===== config.mk =====
export PLATFORM = ihp-sg13g2
export DESIGN_NAME = ysyx_22040210_ras_commit_flat
export DESIGN_NICKNAME = d
export VERILOG_FILES = /design/src/rtl/ysyx_22040210_ras_commit_if.sv /design/src/rtl/ysyx_22040210_ras_commit.sv /design/src/flat_wrapper.sv
export SDC_FILE = /design/constraint.sdc
export NUM_CORES = 2
export LEC_CHECK = 0
export BUFFER_PORTS_ARGS = -buffer_cell sg13g2_buf_2
export CORE_AREA = 25 25 425 428
export DETAILED_ROUTE_END_ITERATION = 12
export DIE_AREA = 0 0 450 453
export GPL_ROUTABILITY_DRIVEN = 0
export PLACE_DENSITY = 0.83
export SYNTH_ARGS = -nofsm -noshare
export SYNTH_HDL_FRONTEND = slang
export SYNTH_SLANG_ARGS = --single-unit

===== constraint.sdc =====
create_clock -name clk -period 17.4 [get_ports clk]
set_clock_uncertainty 0.05 [all_clocks]
set_input_delay 0.87 -clock clk [delete_from_list [all_inputs] [get_ports clk]]
set_output_delay 0.87 -clock clk [all_outputs]
set_load 0.01 [all_outputs]

===== src/rtl/ysyx_22040210_ras_commit_if.sv =====
// Commit-side RAS bus: committed call/return stream in, repair write port out.
// The master modport is the commit RAS; the slave modport is its environment
// (commit stage plus fetch-side RAS).
interface ysyx_22040210_ras_commit_if #(
   parameter int unsigned AW   = 4,
   parameter int unsigned XLEN = 64
);
   logic            commit_valid_i;
   logic [2:0]      commit_jumpop_i;
   logic [XLEN-1:0] commit_retaddr_i;
   logic            restore_req_i;
   logic            restore_wr_valid_o;
   logic            restore_wr_ready_i;
   logic [AW-1:0]   restore_wr_idx_o;
   logic [XLEN-1:0] restore_wr_data_o;
   logic [AW-1:0]   restore_ptr_o;
   logic            restore_done_o;
   logic            commit_stall_o;

   modport master (
      input  commit_valid_i,
      input  commit_jumpop_i,
      input  commit_retaddr_i,
      input  restore_req_i,
      input  restore_wr_ready_i,
      output restore_wr_valid_o,
      output restore_wr_idx_o,
      output restore_wr_data_o,
      output restore_ptr_o,
      output restore_done_o,
      output commit_stall_o
   );

   modport slave (
      output commit_valid_i,
      output commit_jumpop_i,
      output commit_retaddr_i,
      output restore_req_i,
      output restore_wr_ready_i,
      input  restore_wr_valid_o,
      input  restore_wr_idx_o,
      input  restore_wr_data_o,
      input  restore_ptr_o,
      input  restore_done_o,
      input  commit_stall_o
   );
endinterface


===== src/rtl/ysyx_22040210_ras_commit.sv =====
// Architectural return address stack, updated by committed calls/returns only.
// On a redirect it streams every entry, then the head pointer, to the
// fetch-side RAS so speculative corruption there is repaired.
// Optional macro YSYX_22040210_RAS_COMMIT_PERF_EN adds saturating
// overflow/underflow event counters.
module ysyx_22040210_ras_commit #(
   parameter int unsigned DEPTH           = 16,
   parameter int unsigned AW              = 4,
   parameter int unsigned XLEN            = 64,
   parameter logic [2:0]  BtbCallOp       = 3'd1,
   parameter logic [2:0]  BtbRetOp        = 3'd2,
   parameter logic [2:0]  BtbCallAndRetOp = 3'd3
) (
   input logic                           clk,
   input logic                           rst,
   ysyx_22040210_ras_commit_if.master    bus
`ifdef YSYX_22040210_RAS_COMMIT_PERF_EN
   ,
   output logic [31:0]                   perf_overflow_o,
   output logic [31:0]                   perf_underflow_o
`endif
);

   typedef enum logic [1:0] {StIdle, StCopy, StDone} state_e;

   state_e          state_q, state_d;
   logic [AW-1:0]   idx_q, idx_d;
   logic [AW-1:0]   head_q, head_d;
   logic [XLEN-1:0] mem_q [DEPTH];
   logic [XLEN-1:0] mem_d [DEPTH];
   logic            busy;
   logic            accept;
   logic            push;
   logic            pop;

   // Commits are frozen for the whole repair so the streamed image is consistent.
   assign busy   = (state_q != StIdle);
   assign accept = bus.commit_valid_i & ~busy;
   assign push   = accept & ((bus.commit_jumpop_i == BtbCallOp) |
                             (bus.commit_jumpop_i == BtbCallAndRetOp));
   assign pop    = accept & (bus.commit_jumpop_i == BtbRetOp);

   // Stack update: push writes at head then bumps it; pop only moves head back.
   always_comb begin
      mem_d  = mem_q;
      head_d = head_q;
      if (push) begin
         mem_d[head_q] = bus.commit_retaddr_i;
         head_d        = head_q + 1'b1;
      end else if (pop) begin
         head_d = head_q - 1'b1;
      end
   end

   // Stack storage and head pointer.
   always_ff @(posedge clk or posedge rst) begin
      if (rst) begin
         for (int unsigned i = 0; i < DEPTH; i++) begin
            mem_q[i] <= '0;
         end
         head_q <= '0;
      end else begin
         mem_q  <= mem_d;
         head_q <= head_d;
      end
   end

   // Repair FSM: next state and all repair-port outputs.
   always_comb begin
      state_d                = state_q;
      idx_d                  = idx_q;
      bus.restore_wr_valid_o = 1'b0;
      bus.restore_wr_idx_o   = '0;
      bus.restore_wr_data_o  = '0;
      bus.restore_ptr_o      = '0;
      bus.restore_done_o     = 1'b0;
      bus.commit_stall_o     = 1'b0;
      unique case (state_q)
         StIdle: begin
            if (bus.restore_req_i) begin
               state_d = StCopy;
               idx_d   = '0;
            end
         end
         StCopy: begin
            bus.commit_stall_o     = 1'b1;
            bus.restore_wr_valid_o = 1'b1;
            bus.restore_wr_idx_o   = idx_q;
            bus.restore_wr_data_o  = mem_q[idx_q];
            // A fresh request restarts the copy even if this beat is accepted.
            if (bus.restore_req_i) begin
               idx_d = '0;
            end else if (bus.restore_wr_ready_i) begin
               if (idx_q == AW'(DEPTH - 1)) begin
                  state_d = StDone;
                  idx_d   = '0;
               end else begin
                  idx_d = idx_q + 1'b1;
               end
            end
         end
         StDone: begin
            bus.commit_stall_o = 1'b1;
            bus.restore_done_o = 1'b1;
            bus.restore_ptr_o  = head_q;
            if (bus.restore_req_i) begin
               state_d = StCopy;
               idx_d   = '0;
            end else begin
               state_d = StIdle;
            end
         end
         default: begin
            state_d = StIdle;
            idx_d   = '0;
         end
      endcase
   end

   // FSM state and copy index.
   always_ff @(posedge clk or posedge rst) begin
      if (rst) begin
         state_q <= StIdle;
         idx_q   <= '0;
      end else begin
         state_q <= state_d;
         idx_q   <= idx_d;
      end
   end

`ifdef YSYX_22040210_RAS_COMMIT_PERF_EN
   logic [31:0] ovf_q, ovf_d;
   logic [31:0] unf_q, unf_d;

   // Saturating wrap-event counters; a restore leaves them untouched.
   always_comb begin
      ovf_d = ovf_q;
      unf_d = unf_q;
      if (push && (head_q == AW'(DEPTH - 1)) && (ovf_q != '1)) begin
         ovf_d = ovf_q + 32'd1;
      end
      if (pop && (head_q == '0) && (unf_q != '1)) begin
         unf_d = unf_q + 32'd1;
      end
   end

   // Counter registers.
   always_ff @(posedge clk or posedge rst) begin
      if (rst) begin
         ovf_q <= '0;
         unf_q <= '0;
      end else begin
         ovf_q <= ovf_d;
         unf_q <= unf_d;
      end
   end

   assign perf_overflow_o  = ovf_q;
   assign perf_underflow_o = unf_q;
`endif

endmodule


===== src/flat_wrapper.sv =====
// flat-port wrapper written by rule: the top's interface ports become plain ports
module ysyx_22040210_ras_commit_flat 
#(
   parameter int unsigned DEPTH           = 16,
   parameter int unsigned AW              = 4,
   parameter int unsigned XLEN            = 64,
   parameter logic [2:0]  BtbCallOp       = 3'd1,
   parameter logic [2:0]  BtbRetOp        = 3'd2,
   parameter logic [2:0]  BtbCallAndRetOp = 3'd3
)
  (clk, rst, bus_commit_valid_i, bus_commit_jumpop_i, bus_commit_retaddr_i, bus_restore_req_i, bus_restore_wr_ready_i, bus_restore_wr_valid_o, bus_restore_wr_idx_o, bus_restore_wr_data_o, bus_restore_ptr_o, bus_restore_done_o, bus_commit_stall_o);
  ysyx_22040210_ras_commit_if #(.AW(AW), .XLEN(XLEN)) bus_i ();
  input logic clk;
  input logic rst;
  input wire logic [$bits(bus_i.commit_valid_i)-1:0] bus_commit_valid_i;
  input wire logic [$bits(bus_i.commit_jumpop_i)-1:0] bus_commit_jumpop_i;
  input wire logic [$bits(bus_i.commit_retaddr_i)-1:0] bus_commit_retaddr_i;
  input wire logic [$bits(bus_i.restore_req_i)-1:0] bus_restore_req_i;
  input wire logic [$bits(bus_i.restore_wr_ready_i)-1:0] bus_restore_wr_ready_i;
  output wire logic [$bits(bus_i.restore_wr_valid_o)-1:0] bus_restore_wr_valid_o;
  output wire logic [$bits(bus_i.restore_wr_idx_o)-1:0] bus_restore_wr_idx_o;
  output wire logic [$bits(bus_i.restore_wr_data_o)-1:0] bus_restore_wr_data_o;
  output wire logic [$bits(bus_i.restore_ptr_o)-1:0] bus_restore_ptr_o;
  output wire logic [$bits(bus_i.restore_done_o)-1:0] bus_restore_done_o;
  output wire logic [$bits(bus_i.commit_stall_o)-1:0] bus_commit_stall_o;
  assign bus_i.commit_valid_i = bus_commit_valid_i;
  assign bus_i.commit_jumpop_i = bus_commit_jumpop_i;
  assign bus_i.commit_retaddr_i = bus_commit_retaddr_i;
  assign bus_i.restore_req_i = bus_restore_req_i;
  assign bus_i.restore_wr_ready_i = bus_restore_wr_ready_i;
  assign bus_restore_wr_valid_o = bus_i.restore_wr_valid_o;
  assign bus_restore_wr_idx_o = bus_i.restore_wr_idx_o;
  assign bus_restore_wr_data_o = bus_i.restore_wr_data_o;
  assign bus_restore_ptr_o = bus_i.restore_ptr_o;
  assign bus_restore_done_o = bus_i.restore_done_o;
  assign bus_commit_stall_o = bus_i.commit_stall_o;
  ysyx_22040210_ras_commit #(.DEPTH(DEPTH), .AW(AW), .XLEN(XLEN), .BtbCallOp(BtbCallOp), .BtbRetOp(BtbRetOp), .BtbCallAndRetOp(BtbCallAndRetOp)) u_core (.clk(clk), .rst(rst), .bus(bus_i));
endmodule

==> impl_metrics.csv <==
group,metric,value,unit
outcome,status,"finished, violations left",
outcome,violations,"max-fanout violations",
sta,drv_fanout,1,
setup_path,cp.arrival,3.36,ns
sta,hold_viol,0,
drt,viasPerCell,7.66,
logic_synthesis,syn_avg_cell_area,27.2,um^2
logic_synthesis,ys_types,29,
sta,slew_headroom,0.754,
hold_path,hold_path_class,"reg -> reg",
drt,drt-metal2-wl,87.1,mm
sta,fmax,0.234,GHz
setup_path,path_max_fanout,8,
floorplan,start_util,0.545,
grt,grt_use_total,0.102,
sta,drv_slew,0,
sta,setup-tns-final,0,ns
setup_path,crit_type,"reg -> out",
sta,setup-violations-final,0,
power,ir_drop,2.22,mV
cts,ctsHoldBuffers,0,
cts,cts-root-buf,"buf_16",
logic_synthesis,syn_area,87300,um^2
logic_synthesis,ys_seq_area_frac,0.581,
drt,vias,28900,
job,cap_violations,0,
sta,min_period_over_period,0.246,
sta,hold_ws,0.263,ns
cts,clkSinkCount,1034,
cts,numCtsBuffers,179,
cts,clock_latency,0.41,ns
place,post_dp_cell_area,88400,um^2
place,io_buffers,146,
floorplan,io_pins,147,
cells_and_area,final_cells,3770,
logic_synthesis,synth_nets,3280,
cts,cts_setup_buffers,0,
place,dp_cells,3588,
cells_and_area,area_growth_syn_to_layout,10.8,%
cells_and_area,fin_nets,3841,
sta,rsz0062_at_grt,"false",
power,power,5.69,mW
grt,grt_pass1_vias,30800,
floorplan,taps,0,
drt,routed_wl,164,mm
cells_and_area,drive_gt1_frac,0.0910,
grt,overflow,0,
floorplan,die_h,453,um
grt,grt_max_degree,17,
cts,cts.repair.resized,0,
logic_synthesis,yosys_warnings,1,
cts,htree_levels,5,
logic_synthesis,yosys_register_bits,1034,
cells_and_area,fin_util,0.604,
sta,worst_slack,13.12,ns
power,pwr_density_cell,58.8,nW/um^2
power,p_leak,4760,nW
cts,cts_max_path_buffers,4,
cells_and_area,n_antenna_cell,0,
drt,drc,0,
floorplan,fp.dieW,450,um
grt,grt_pass1_wl,245,mm
place,place_ws,13.56,ns
logic_synthesis,syn_inst,3208,
setup_path,critPathRequiredTime,16.48,ns
drt,route.metal3.wl,71.3,mm
drt,ant_nets,0,
grt,antenna_found_initial,1,
cts,clk_pin_slew,0.02,ns
drt,wl_per_cell,43.5,um
sta,fin_crit,4.28,ns
setup_path,endpoint_kind,"primary output",
setup_path,worst_setup_path_start_kind,"flop",
cts,cts_tree,"done",
cells_and_area,layout_common_cells,"1,036 x mux2_1, 1,034 x dfrbpq_1, 607 x buf_1, 203 x mux4_1, 182 x buf_16",
cells_and_area,final_common_cell,"mux2_1",
floorplan,die_area,204000,um^2
drt,drt-pass1-iter-count,5,
drt,drtIter0Drc,1825,
drt,dr_wl_metal4,5.39,mm
sta,worst_slew_pin_slew,0.616,ns
cells_and_area,fin_area,96700,um^2
floorplan,rows,106,
floorplan,fp.coreArea,160000,um^2
place,dp_hpwl,119,mm
## per-layer routing
| metal | up-vias | track usage | part of all wire |
|---|---|---|---|
| Metal1 | 14000 | - | - |
| Metal2 | 14200 | 0.254 | 0.53 |
| Metal3 | 666 | 0.160 | 0.44 |
| Metal4 | 7 | 0.00405 | 0.033 |
| Metal5 | - | 0 | 0.00014 |
## final timing paths
path / startpoint / cells after the start / to / slack (ns)
worst min register to register: u_core.mem_q[19]$_DFFE_PP0P_ / 1 / u_core.mem_q[19]$_DFFE_PP0P_ / 0.26
worst max-delay path: u_core.idx_q[0]$_DFFE_PP0P_ / 11 / bus_restore_wr_data_o[43] / 13.12
min in group asynchronous: rst / 2 / u_core.mem_q[534]$_DFFE_PP0P_ / 0.67
worst min-delay path: u_core.mem_q[19]$_DFFE_PP0P_ / 1 / u_core.mem_q[19]$_DFFE_PP0P_ / 0.26
worst max register to register: u_core.state_q[0]$_DFFE_PP0P_ / 7 / u_core.mem_q[224]$_DFFE_PP0P_ / 14.51
max in group asynchronous: rst / 13 / u_core.mem_q[930]$_DFFE_PP0P_ / 14.26
## Yosys cell counts, drive strengths merged
cell type,instances,area (um^2)
nor2,18,152
nor3,5,67.1
a21oi,66,599
nand4,3,32.7
dfrbpq,1034,50700
xnor2,4,58.1
or4,1,14.5
nand2,25,192
a21o,1,12.7
nand3,3,27.2
or2,1,9.07
mux4,203,7730
inv,9,49.0
mux2,1036,18800
nor2b,4,36.3
buf,373,4580
a22oi,57,618
nor4,2,43.5
nand2b,114,1030
o21ai,177,1610
a221oi,53,769
and2,19,172
## registers in the layout (all words and copies together) (netlist names)
register	flops
u_core.mem_q	1024
u_core.head_q	4
u_core.idx_q	4
u_core.state_q	2
## logic make-up (layout without fill, tap and decap cells)
family,Yosys count,after routing,share of synthesized area
AND/OR/NAND/NOR,195,195,0.0204
multiplexers,1239,1239,0.304
buffers and inverters,382,944,0.0530
flip-flops,1034,1034,0.581
XOR/XNOR,4,4,0.000665
AO/OA/AOI/OAI,354,354,0.0413
## worst max-delay path, stage by stage, from the launching register on
cell	delay (ns)
dfrbpq_1	0.26
buf_1	0.26
buf_1	0.27
buf_1	0.29
buf_1	0.30
buf_1	0.26
buf_1	0.32
buf_1	0.38
mux4_1	0.33
a21oi_1	0.11
o21ai_1	0.08
buf_2	0.10
## power breakdown
group          internal [mW]  total [mW]  switching [mW]
registers               3.23        3.24         0.00515
logic                 0.0951       0.197           0.101
clock network           1.52        2.25           0.723
## layout make-up
cell class                 instances  area [um^2]
sequential                      1034        50700
timing repair buffer             753         5730
clock buffer                     182         8260
fill                            6917        63300
inverter                           9         50.8
multi-input combinational       1792        32000
Power figures use the tool's default switching activity.
